File: src/rtl/key_en_debounce.sv
// Key/switch debouncer: two-flop synchronizer, then a four-state
// qualification FSM that produces a clean enable level, one-cycle
// rise/fall strobes and a busy flag while a new level is being qualified.
module key_en_debounce #(
    parameter int DEBOUNCE_CYCLES = 20,
    parameter int CNT_W           = 20,
    parameter bit KEY_ACTIVE_LOW  = 1'b1
) (
    input  logic clk,
    input  logic areset,
    input  logic key_in,
    output logic en,
    output logic en_rise,
    output logic en_fall,
    output logic busy
);

    // Synchronizer flops come out of reset at the released level so that
    // a key held down through reset still has to be qualified afterwards.
    localparam logic             KEY_IDLE = KEY_ACTIVE_LOW ? 1'b1 : 1'b0;
    localparam logic [CNT_W-1:0] CNT_LAST = CNT_W'(DEBOUNCE_CYCLES - 1);

    typedef enum logic [1:0] {
        IDLE      = 2'd0,
        PRESS_CHK = 2'd1,
        HELD      = 2'd2,
        REL_CHK   = 2'd3
    } state_t;

    logic             key_s1;
    logic             key_s2;
    logic             key_act;
    state_t           state;
    logic [CNT_W-1:0] cnt;

    // Two-stage synchronizer for the asynchronous raw key.
    always_ff @(posedge clk or posedge areset) begin
        if (areset) begin
            key_s1 <= KEY_IDLE;
            key_s2 <= KEY_IDLE;
        end else begin
            key_s1 <= key_in;
            key_s2 <= key_s1;
        end
    end

    assign key_act = KEY_ACTIVE_LOW ? ~key_s2 : key_s2;

    // Qualification FSM; all outputs are registered here. The terminal
    // count only commits if key_act still shows the new level on that edge.
    always_ff @(posedge clk or posedge areset) begin
        if (areset) begin
            state   <= IDLE;
            cnt     <= '0;
            en      <= 1'b0;
            en_rise <= 1'b0;
            en_fall <= 1'b0;
            busy    <= 1'b0;
        end else begin
            en_rise <= 1'b0;
            en_fall <= 1'b0;
            case (state)
                IDLE: begin
                    en   <= 1'b0;
                    busy <= 1'b0;
                    if (key_act) begin
                        state <= PRESS_CHK;
                        cnt   <= '0;
                        busy  <= 1'b1;
                    end
                end
                PRESS_CHK: begin
                    if (!key_act) begin
                        // bounce or glitch: abandon silently
                        state <= IDLE;
                        cnt   <= '0;
                        busy  <= 1'b0;
                    end else if (cnt == CNT_LAST) begin
                        state   <= HELD;
                        cnt     <= '0;
                        en      <= 1'b1;
                        en_rise <= 1'b1;
                        busy    <= 1'b0;
                    end else begin
                        cnt <= cnt + 1'b1;
                    end
                end
                HELD: begin
                    en   <= 1'b1;
                    busy <= 1'b0;
                    if (!key_act) begin
                        state <= REL_CHK;
                        cnt   <= '0;
                        busy  <= 1'b1;
                    end
                end
                REL_CHK: begin
                    if (key_act) begin
                        state <= HELD;
                        cnt   <= '0;
                        busy  <= 1'b0;
                    end else if (cnt == CNT_LAST) begin
                        state   <= IDLE;
                        cnt     <= '0;
                        en      <= 1'b0;
                        en_fall <= 1'b1;
                        busy    <= 1'b0;
                    end else begin
                        cnt <= cnt + 1'b1;
                    end
                end
                default: begin
                    state <= IDLE;
                    cnt   <= '0;
                    en    <= 1'b0;
                    busy  <= 1'b0;
                end
            endcase
        end
    end

endmodule

File: config.mk
export PLATFORM = asap7
export DESIGN_NAME = key_en_debounce
export DESIGN_NICKNAME = d
export VERILOG_FILES = /design/src/rtl/key_en_debounce.sv
export SDC_FILE = /design/constraint.sdc
export NUM_CORES = 1
export LEC_CHECK = 0
export ABC_AREA = 1
export BUFFER_PORTS_ARGS = -buffer_cell BUFx2_ASAP7_75t_R
export CAP_MARGIN = 30
export CORE_UTILIZATION = 37
export CORNER = BC
export CTS_BUF_LIST = BUFx4_ASAP7_75t_R BUFx8_ASAP7_75t_R
export CTS_CLUSTER_DIAMETER = 20
export DETAILED_ROUTE_END_ITERATION = 10
export HOLD_SLACK_MARGIN = 2.0
export PLACE_DENSITY = 0.63
export SLEW_MARGIN = 20
export SYNTH_ARGS = -nofsm -noshare
export SYNTH_HDL_FRONTEND = slang
export SYNTH_SLANG_ARGS = --single-unit
export TNS_END_PERCENT = 20
File: constraint.sdc
# times in ps, capacitances in fF
create_clock -name clk -period 530 [get_ports clk]
set_input_delay 53 -clock clk [delete_from_list [all_inputs] [get_ports clk]]
set_output_delay 53 -clock clk [all_outputs]
set_load 2 [all_outputs]
Word-level counts from Yosys, hierarchy flattened --
Index checks and enable logic that the tools add are counted.
Operators by class: $add $sub $neg 1, eq/ne operators 12, muxes and demuxes 29, reductions and logical operators 4
Operator list (count):
- $mux W20 | 5
- $pmux W20 S4 | 1
- $add A20 B1 Y20 const B | 1
- $eq A20 B5 Y1 const B | 1
- $mux W1 | 14
- $mux W2 | 6
- $ne A2 B2 Y1 const B | 6
- $pmux W1 S4 | 2
- $pmux W2 S4 | 1
- $reduce_and A4 Y1 | 2
- $ne A3 B3 Y1 const B | 2
- $eq A2 B2 Y1 const B | 2
- $eq A2 B1 Y1 const B | 1
- $logic_not A2 Y1 | 1
- $reduce_and A2 Y1 | 1
Word-level totals: register bits 28, input bits 3, output and inout port bits 4, logic and storage cells 54

Longest topological paths before layout --
Gate-level depths: netlist of run 1.
depth after elaboration 4, depth in mapped cells 9

Least setup slack after synthesis of run 1 --
No wires, ideal clock.
path type flip-flop to flip-flop, from reg cnt[9], to reg cnt[10], library setup time 15.2 ps, data arrival time 181.7 ps, slack 333.1 ps, cell stages (with the launch flop) 8, cell sequence DFFASRHQNx1 NAND2x2 NOR2x1 NAND3x2 OAI21x1 NAND2x2 INVx8 NOR3x2
Between the ends: word-level cells in the longest chain between the ends 4, elaborated cells between the ends (all ways) 6, those cells by class add/sub (1); eq/ne (1); mux (4)
Ends and longest elaborated chain:
- start: declaration | RTL line 34 | logic [CNT_W-1:0] cnt;
- start signal: assignment | RTL line 85 | cnt <= cnt + 1'b1;
- start signal: assignment | RTL line 109 | cnt <= cnt + 1'b1;
- $add A20 B1 Y20 or $eq A20 B5 Y1 (tied branches)
- $mux W20 (*) | RTL line 78, 102
- $mux W20 (on tied branches) | RTL line 98, 73
- $pmux W20 S4 (*) | RTL line 62 | case (state)
Mark *: on every way between the ends. The rest lies on a longest branch, timed or not. A chain may end at the register's enable or synchronous reset.

Worst setup path in the final report of run 1 --
from reg state[1], to reg cnt[11]
Between the ends: word-level cells in the longest chain between the ends 3, elaborated cells between the ends (all ways) 8, those cells by class eq/ne (5); mux (1); reduce/logical (2)
Ends and longest elaborated chain:
- start: declaration | RTL line 33 | state_t state;
- start signal: assignment | RTL line 53 | state <= IDLE;
- start signal: assignment | RTL line 67 | state <= PRESS_CHK;
- start signal: assignment | RTL line 75 | state <= IDLE;
- $eq A2 B2 Y1 or $logic_not A2 Y1 (tied branches) | RTL line 62
- $ne A2 B2 Y1 (no line)
- $reduce_and A2 Y1 (no line)
Parallel ways exist; a longest one is shown, timed or not.

==> results of run 1 <==
state kept, by name (all words and copies together), names as in the netlist:
signal   count
busy         1
cnt         20
en           1
en_fall      1
en_rise      1
key_s1       1
key_s2       1
state        2
final timing paths:
kind                       startpoint  cells after the start      end  slack, ps
max                          state[1]                      6  cnt[11]        300
min                            key_in                      1   key_s1          8
max reg2reg                  state[1]                      6  cnt[11]        300
min reg2reg                    key_s1                      1   key_s2         31
max in group asynchronous      areset                      2   key_s2        415
min in group asynchronous      areset                      2   cnt[5]         55
cells in the final DEF, fill, tap and decap left out:
cell and n:
INVx8 1, INVx2 1, OAI21x1 6, AND2x2 9, AND4x2 1, XOR2x2 5
XNOR2x2 2, AOI21x1 7, INVx4 1, NOR2x2 8, NAND3x2 1, BUFx2 6
INVx1 25, OR2x2 1, NAND3x1 3, NOR3x2 7, OA21x2 4, NOR3x1 2
AND2x4 1, NAND2x1 22, NAND2x2 7, AND3x1 4, BUFx4 3, OR4x1 2
AO21x1 3, TIEHIx1 28, XOR2x1 1, NOR2x1 22, DFFASRHQNx1 28, OAI22x1 2
INVx3 1
cells by family (layout without fill, tap and decap cells):
group | Yosys count | in the layout | share of synthesized area
AOI/OAI and AO/OA | 22 | 22 | 0.0912
xor gates and xnor gates | 8 | 8 | 0.0477
buffers and inverters | 32 | 38 | 0.0697
DFF | 28 | 28 | 0.390
other | 1 | 28 | 0.00161
and+or+nand+nor | 90 | 90 | 0.399
power by group:
| group | switching (mW) | internal (mW) | leakage [nW] |
|---|---|---|---|
| logic | 0.0521 | 0.0226 | 10.3 |
| registers | 0.0106 | 0.0612 | 2.89 |
| clock network | 0.0253 | 0.0148 | 0.277 |
| total | 0.0881 | 0.0987 | 13.5 |
area by class of cell:
class,instances,share of cell area
inverters,28,0.0454
clock inverters,1,0.00239
flip-flops and latches,28,0.348
clock buffers,3,0.0100
repair buffers,6,0.0143
tie cells,28,0.0402
multi-input cells,120,0.480
well taps,62,0.0593
Yosys cell counts, types with 2 or more instances:
cell	count	share of area
OAI21x1	6	0.026
NAND2x1	22	0.071
AOI21x1	7	0.030
AND2x2	9	0.029
NAND3x1	3	0.018
DFFASRHQNx1	28	0.39
NOR3x2	7	0.075
BUFx6f	3	0.016
XNOR2x2	2	0.012
AND3x1	4	0.013
XOR2x2	5	0.029
NOR2x1	22	0.071
OR4x1	2	0.0075
NOR2x2	8	0.043
INVx1	25	0.040
OAI22x1	2	0.011
AO21x1	3	0.0097
OA21x2	4	0.015
NOR3x1	2	0.012
NAND2x2	7	0.038
critical path: stages, from the launching register on:
cell and delay (ps):
DFFASRHQNx1 64, XOR2x1 31, NAND2x2 36, INVx1 23
NOR2x1 24, XOR2x2 29, NOR2x2 7
per-layer routing:
layer  wire length (um)  track usage  part of all wire  vias up
M7                    0            0                 0        -
M6                    0            0                 0        0
M5                    6       0.0106             0.017        0
M4                   14       0.0124             0.040        6
M3                  169       0.0858              0.49       24
M2                  155        0.103              0.45      808
M1                    -            -                 -      587
through the flow:
step / power (mW) / hold slack (ps) / utilization / setup WS [ps]
final: 0.187 / 7.56 / 0.427 / 300
after global routing: 0.195 / 5.81 / 0.427 / 292
after CTS: 0.190 / 6.94 / 0.427 / 301
after detailed placement: 0.150 / 31.1 / 0.422 / 304
after global placement: 0.149 / 31.1 / 0.422 / 308
after floorplan: 0.144 / 30.8 / - / 333
==> results.py, run 1 <==
metrics = {
    "finish": {
        "syn_to_final_growth_pct": 12.1,
        "final_area_sq_um": 30.5,
        "diodes": 0,
        "layout-drive-gt1-share": 0.276,
        "instances_no_fill": 276,
        "register_area_sq_um": 10.6,
        "multi_input_comb_area_sq_um": 14.6,
        "fin_nets": 218,
        "fillCellCount": 378,
    },
    "clock_tree": {
        "cts-htree-levels": 1,
        "cts.clk_slew.worst_paths_ps": 23,
        "clock_sinks": 28,
        "cts.path.max_buffers": 2,
        "cts_root_buf": "BUFx4",
        "numCtsBuffers": 3,
        "clk_latency_ps": 42,
        "cts_resized": 0,
        "tritoncts": "built",
        "cts_hold_buf": 0,
        "cts_setup_buffers": 0,
    },
    "synth": {
        "ys_warn_count": 1,
        "avgSynthCellArea_sq_um": 0.150,
        "synth_seq_area_share": 0.390,
        "synthCells": 181,
        "synth_cell_type_count": 30,
        "async_flop_share": 1.00,
        "synthesis.area_sq_um": 27.2,
        "synth_top_flop_cell": "DFFASRHQNx1",
        "ys_ff_latch": 28,
    },
    "timing": {
        "period_needed_ps": 230,
        "finalSetupTns_ps": 0,
        "max_slew_margin": 0.430,
        "clock_skew_ps": 2.57,
        "final_max_slew_viol_count": 0,
        "finalHoldViolCount": 0,
        "rsz0062_at_grt": "no",
        "timing.fmax_mhz": 4350,
        "min_period_over_period": 0.434,
        "finalSetupViolCount": 0,
        "worst_pin_slew_ps": 182,
    },
    "floorplanning": {
        "rows": 31,
        "fp.dieArea_sq_um": 112,
        "start_util": 0.381,
        "dieHeight_um": 10.6,
        "die_w_um": 10.6,
        "core_sq_um": 71.4,
        "ios": 7,
    },
    "routing": {
        "via_per_inst": 5.16,
        "first_pass_iters": 3,
        "drt_iter0_drc": 34,
        "wl_per_cell_um": 1.25,
        "ant_nets": 0,
        "wl_um": 346,
        "vias": 1425,
        "drc": 0,
    },
    "grt": {
        "grt_pass1_vias": 1427,
        "grt_pass1_wl_um": 634,
        "grt_max_degree": 29,
        "gr-total-overflow": 0,
        "grtUsageTotal": 0.0435,
    },
    "worst_setup_path": {
        "arrival_ps": 259,
        "worstSetupStartpointType": "flop",
        "path_max_fanout": 15,
        "crit_type": "reg2reg",
        "required_ps": 559,
        "critPathCaptureType": "flop",
    },
    "placement": {
        "dp_cells": 272,
        "hpwlAfterDp_um": 265,
        "port_buffers": 6,
        "place_area_sq_um": 30.1,
        "routabilityCongestion": 0.523,
    },
    "outcome": {
        "status": "complete, no violations",
    },
    "power_and_ir_drop": {
        "power_leakage_nw": 13.5,
        "p_per_area_mw_per_mm2": 6130,
        "peakVddDrop_mv": 1.53,
    },
    "job": {
        "max_cap_viol_count": 0,
    },
    "hold_path": {
        "hp-class": "in2reg",
    },
}
No activity file was read; power rests on OpenSTA's default activity.
==> run 2, diff against run 1 <==
--- a/config.mk
+++ b/config.mk
@@ -5,7 +5,7 @@
 export SDC_FILE = /design/constraint.sdc
 export NUM_CORES = 1
 export LEC_CHECK = 0
-export ABC_AREA = 1
+export ABC_AREA = 0
 export BUFFER_PORTS_ARGS = -buffer_cell BUFx2_ASAP7_75t_R
 export CAP_MARGIN = 30
 export CORE_UTILIZATION = 37
@@ -14,7 +14,7 @@
 export CTS_CLUSTER_DIAMETER = 20
 export DETAILED_ROUTE_END_ITERATION = 10
 export HOLD_SLACK_MARGIN = 2.0
-export PLACE_DENSITY = 0.63
+export PLACE_DENSITY = 0.64
 export SLEW_MARGIN = 20
 export SYNTH_ARGS = -nofsm -noshare
 export SYNTH_HDL_FRONTEND = slang
==> constraint.sdc (replaced) <==
# times in ps, capacitances in fF
create_clock -name clk -period 218 [get_ports clk]
set_input_delay 21.8 -clock clk [delete_from_list [all_inputs] [get_ports clk]]
set_output_delay 21.8 -clock clk [all_outputs]
set_load 2 [all_outputs]
==> run 2 against run 1 <==
  * Non-clock buffer count increased by 27
  * Hold slack gained 3.7 ps
  * Global-route usage up 0.68 points
  * Critical path depth unchanged
  * Clock skew shrank 0.29 ps
  * Total power grew 42%
  * Clock-buffer cell count rose by 1
  * Setup slack worse by 300 ps
  * First-iteration DRC count down 24%
  * Utilization up 7.2 points
  * Final area decreased by 17%
  * Largest power group is now sequential cells
==> results.py, run 2 <==
metrics = {
    "outcome": {
        "status": "complete, no violations",
    },
    "routing": {
        "vias": 1343,
        "ant_nets": 0,
        "drt_iter0_drc": 26,
        "wl_per_cell_um": 1.38,
        "drc": 0,
        "first_pass_iters": 2,
        "via_per_inst": 5.62,
        "wl_um": 329,
    },
    "finish": {
        "fin_nets": 191,
        "reg.largest.list": "cnt: 20 flops, state: 2 flops",
        "largest_reg_flops": 20,
        "final_cell_mix": "DFFASRHQNx1, TIEHIx1, BUFx3",
        "largest_register": "cnt",
        "layout-drive-gt1-share": 0.310,
        "diodes": 0,
        "syn_to_final_growth_pct": 28.5,
    },
    "worst_setup_path": {
        "arrival_ps": 247,
        "startpoint": "key_s2",
        "r2r-end": "cnt[17]",
        "crit_type": "reg2reg",
        "required_ps": 247,
        "worstSetupStartpointType": "flop",
        "r2r_start": "key_s2",
        "rrSetupSlack_ps": 0.06,
        "crit_path_end": "cnt[17]",
        "critPathCaptureType": "flop",
        "reg2reg_depth": 6,
        "path_max_fanout": 7,
    },
    "power_and_ir_drop": {
        "p_sw_mw": 0.0815,
        "pwr-share-seq": 0.447,
        "power_frac_comb": 0.134,
        "sw_frac_of_total": 0.306,
        "power_leakage_nw": 13.1,
        "peakVddDrop_mv": 3.31,
        "p_total_mw": 0.266,
        "p_clk_frac": 0.419,
        "p_int_mw": 0.185,
        "p_per_area_mw_per_mm2": 10500,
    },
    "floorplanning": {
        "ios": 7,
        "die_w_um": 9.30,
        "dieHeight_um": 9.30,
        "rows": 26,
        "fp.dieArea_sq_um": 86.5,
        "start_util": 0.388,
        "core_sq_um": 50.8,
    },
    "grt": {
        "grt_max_degree": 20,
        "grtUsageTotal": 0.0503,
        "gr-total-overflow": 0,
        "grt_pass1_vias": 1289,
        "grt_pass1_wl_um": 572,
    },
    "clock_tree": {
        "clock_sinks": 28,
        "cts_root_buf": "BUFx4",
        "numCtsBuffers": 3,
        "cts.path.max_buffers": 2,
        "cts.clk_slew.worst_paths_ps": 21,
        "clk_latency_ps": 41,
        "tritoncts": "built",
        "cts-htree-levels": 1,
    },
    "synth": {
        "synthesis.area_sq_um": 19.7,
        "netlist.area_leader.share": 0.538,
        "ys_warn_count": 1,
        "synth_area_leader_cell": "DFFASRHQNx1",
        "synth_top_flop_cell": "DFFASRHQNx1",
        "async_flop_share": 1.00,
        "synth.most_common_cell": "DFFASRHQNx1",
        "avgSynthCellArea_sq_um": 0.157,
        "synth_area_leaders": "DFFASRHQNx1, AND3x1, NAND2x1",
        "ys_ff_latch": 28,
        "synthCells": 126,
        "synth_cell_type_count": 26,
        "synth_seq_area_share": 0.538,
        "synth_common_cells": "DFFASRHQNx1, AND3x1, INVx1, NAND2x1, OAI21x1",
    },
    "timing": {
        "worst_pin_slew_ps": 102,
        "clock_skew_ps": 2.28,
        "min_period_over_period": 1.00,
        "rsz0062_at_grt": "yes",
        "finalSetupViolCount": 0,
        "final_max_slew_viol_count": 0,
        "finalHoldViolCount": 0,
        "period_needed_ps": 218,
        "timing.fmax_mhz": 4590,
        "whs_ps": 11.3,
        "max_slew_margin": 0.682,
    },
    "placement": {
        "port_buffers": 6,
        "routabilityCongestion": 0.531,
        "hpwlAfterDp_um": 250,
    },
    "hold_path": {
        "hp-class": "in2async",
    },
    "job": {
        "max_cap_viol_count": 0,
    },
}
run 2: cell types whose count changed after synthesis, moves of 5 or more:
cell and change:
NOR2x1 -18, INVx1 -14, AND3x1 +13, NAND2x1 -11, NOR2x2 -8, NAND2x2 -7, NOR3x2 -7, OR3x1 +7
AND2x2 -5
run 2: cell type report:
class                      instances  area, sq um
sequential                        28         10.6
tap                               52         1.52
clock buffer                       4        0.481
tie                               28         1.22
fill                             252         25.4
timing repair buffer              33         2.74
multi-input combinational         83         8.30
inverter                          11        0.481
run 2: routing by layer:
layer  wire, um  vias to the layer above  track usage
M7            0                        -            0
M6            0                        0            0
M5            8                        0       0.0176
M4           17                        8       0.0122
M3          168                       54        0.103
M2          135                      757        0.112
M1            -                      524            -
run 2: power by group through the flow:
stage	registers [mW]	logic, mW	clock network [mW]
3_3_place_gp	0.123	0.0333	0
2_1_floorplan	0.124	0.0253	0
4_1_cts	0.119	0.0355	0.113
3_5_place_dp	0.123	0.0339	0
5_1_grt	0.119	0.0377	0.117
6_report	0.119	0.0357	0.111
run 2: worst min path at each step:
stage | startpoint | cells past startpoint | end | slack, ps
3_3_place_gp | key_in | 1 | key_s1 | 23
4_1_cts | areset | 3 | cnt[2] | 12
5_1_grt | key_in | 4 | key_s1 | 14
6_report | areset | 3 | cnt[2] | 11
3_5_place_dp | key_in | 1 | key_s1 | 23
2_1_floorplan | key_in | 0 | key_s1 | 12
run 2: what timing repair did:
| item | CTS | global route |
|---|---|---|
| hold buffers | 4 | 0 |
| setup buffers | 1 | 0 |
| gates cloned | 0 | 0 |
| hold endpoints to repair | 13 | 0 |
| resized for setup | 0 | 0 |
| setup endpoints to repair | 1 | 2 |
| pin swaps | 1 | 1 |
run 2: logic make-up after synthesis:
group                  synth area share
AND/OR/NAND/NOR                   0.289
flip-flops                        0.538
AO/OA/AOI/OAI                    0.0990
XOR/XNOR                         0.0325
other                           0.00222
buffers and inverters            0.0392
run 2: per-stage QoR:
stage	utilization	instances	setup slack (ps)	cell area [sq um]	TNS [ps]
CTS	0.499	239	0.0509	25.4	0
floorplan	-	153	-19.4	20.9	-43.7
finish	0.499	239	0.0619	25.4	0
detailed placement	0.482	230	-1.58	24.5	-1.58
global route	0.499	239	-4.46	25.4	-6.59
global placement	0.482	230	1.33	24.5	0
run 2: critical path, cell delays in order, from the launching register on:
cell	delay (ps)
DFFASRHQNx1	46
XOR2x2	24
AO21x2	18
OR3x2	31
OR5x2	44
XOR2x2	27
AND2x2	14
==> run 3, diff against run 2 <==
==> constraint.sdc (replaced) <==
# times in ps, capacitances in fF
create_clock -name clk -period 260 [get_ports clk]
set_input_delay 26 -clock clk [delete_from_list [all_inputs] [get_ports clk]]
set_output_delay 26 -clock clk [all_outputs]
set_load 5 [all_outputs]
==> run 3 against run 2 <==
  * Sequential cell count unchanged
  * Sequential share of layout area increased by 3.2 points
  * Final area decreased by 7.2%
  * Clock power decreased by 28%
  * Clock skew increased by 0.46 ps
==> results.py, run 3 (same netlist as run 2, synthesis figures left out) <==
metrics = {
    "timing": {
        "max_slew_margin": 0.806,
        "timing.fmax_mhz": 4170,
        "worst_pin_slew_ps": 62.1,
        "finalSetupViolCount": 0,
        "final_max_slew_viol_count": 0,
        "min_period_over_period": 0.923,
        "finalSetupTns_ps": 0,
        "clock_skew_ps": 2.74,
        "finalHoldViolCount": 0,
        "rsz0062_at_grt": "no",
        "whs_ps": 4.61,
        "period_needed_ps": 240,
        "finalWorstSetupSlack_ps": 20.0,
    },
    "power_and_ir_drop": {
        "p_per_area_mw_per_mm2": 8820,
        "peakVddDrop_mv": 3.15,
        "power_leakage_nw": 10.3,
    },
    "grt": {
        "gr-total-overflow": 0,
        "grt_pass1_wl_um": 519,
        "grt_pass1_vias": 1214,
        "grt_max_degree": 29,
        "grtUsageTotal": 0.0452,
    },
    "worst_setup_path": {
        "arrival_ps": 270,
        "path_common_cell": "XOR2x2",
        "critPathCaptureType": "flop",
        "crit_buf_inv": 0,
        "path_cells": "XOR2x2 > AO21x2 > OR3x2 > OR5x2 > XOR2x2 > AND2x2",
        "rrSetupSlack_ps": 20,
        "path_max_fanout": 7,
        "crit_family": "simple AND/OR/NAND/NOR gates",
        "required_ps": 290,
        "slowest_delay_ps": 55,
        "crit_type": "reg2reg",
        "slowest_stage": "DFFASRHQNx1",
        "worstSetupStartpointType": "flop",
    },
    "routing": {
        "ant_nets": 0,
        "vias": 1217,
        "first_pass_iters": 2,
        "wl_um": 300,
        "wl_per_cell_um": 1.37,
        "via_per_inst": 5.56,
        "drc": 0,
        "drt_iter0_drc": 28,
    },
    "finish": {
        "largest_reg_flops": 20,
        "largest_register": "cnt",
        "diodes": 0,
        "utilization": 0.463,
        "final_area_sq_um": 23.5,
        "final_cell_mix": "DFFASRHQNx1, TIEHIx1, AND3x1",
        "fin_nets": 171,
        "reg.largest.list": "cnt: 20 flops, state: 2 flops",
        "layout-drive-gt1-share": 0.228,
        "syn_to_final_growth_pct": 19.3,
    },
    "clock_tree": {
        "clk_latency_ps": 41,
        "numCtsBuffers": 3,
        "cts_root_buf": "BUFx4",
        "cts.path.max_buffers": 2,
        "cts.clk_slew.worst_paths_ps": 22,
        "clock_sinks": 28,
        "tritoncts": "built",
        "cts-htree-levels": 1,
    },
    "floorplanning": {
        "core_sq_um": 50.8,
        "fp.dieArea_sq_um": 86.5,
        "ios": 7,
        "dieHeight_um": 9.30,
        "start_util": 0.388,
        "die_w_um": 9.30,
        "rows": 26,
    },
    "placement": {
        "place_area_sq_um": 23.0,
        "post-place-ws_ps": 24.1,
        "hpwlAfterDp_um": 226,
        "port_buffers": 6,
        "routabilityCongestion": 0.490,
    },
    "job": {
        "max_cap_viol_count": 0,
    },
    "hold_path": {
        "hp-class": "in2reg",
    },
    "outcome": {
        "status": "complete, no violations",
    },
}
## run 3: cell count changes in the layout (fill, tap and decap cells not counted), sizes merged
| cell | delta |
|---|---|
| BUF | -21 |
| INV | +1 |
## run 3: worst paths after layout
check / start / end / depth (start not counted)
hold / removal: key_in / key_s1 / 3
setup reg to reg: key_s2 / cnt[17] / 6
max in group asynchronous: areset / key_s2 / 3
hold reg to reg: key_s1 / key_s2 / 1
min in group asynchronous: areset / cnt[4] / 3
setup / recovery: key_s2 / cnt[17] / 6
## run 3: timing repair
item,in CTS,in global routing
hold buffers,2,0
gates resized for setup,0,0
hold endpoints to repair,1,0
setup buffers,0,0
## run 3: per-stage QoR
step,instances,power [mW]
after detailed placement,213,0.130
after floorplan,153,0.126
final,219,0.208
after global placement,213,0.129
after CTS,219,0.209
after global routing,219,0.215
## run 3: tightest hold or removal path, stage by stage
cell   delay, ps
BUFx2         10
BUFx2         12
BUFx2         12
## run 3: power breakdown
part           switching [mW]  internal (mW)  leakage [nW]
registers             0.00254         0.0981          2.88
logic                  0.0176        0.00915          7.11
clock network          0.0501         0.0302         0.277
## run 3: area by class of cell
class | count | area, sq um
inverters | 11 | 0.481
flip-flops and latches | 28 | 10.6
clock inverters | 1 | 0.0729
tie cells | 28 | 1.22
multi-input cells | 83 | 8.30
well taps | 52 | 1.52
repair buffers | 13 | 1.02
fillers | 257 | 27.3
clock buffers | 3 | 0.306
## run 3: routing by layer
| layer | routed length [um] | global-route usage | vias up | part of all wire |
|---|---|---|---|---|
| M5 | 7 | 0.0132 | 0 | 0.023 |
| M7 | 0 | 0 | - | 0 |
| M1 | - | - | 484 | - |
| M6 | 0 | 0 | 0 | 0 |
| M4 | 17 | 0.0103 | 7 | 0.057 |
| M3 | 158 | 0.0966 | 52 | 0.53 |
| M2 | 116 | 0.0984 | 674 | 0.39 |
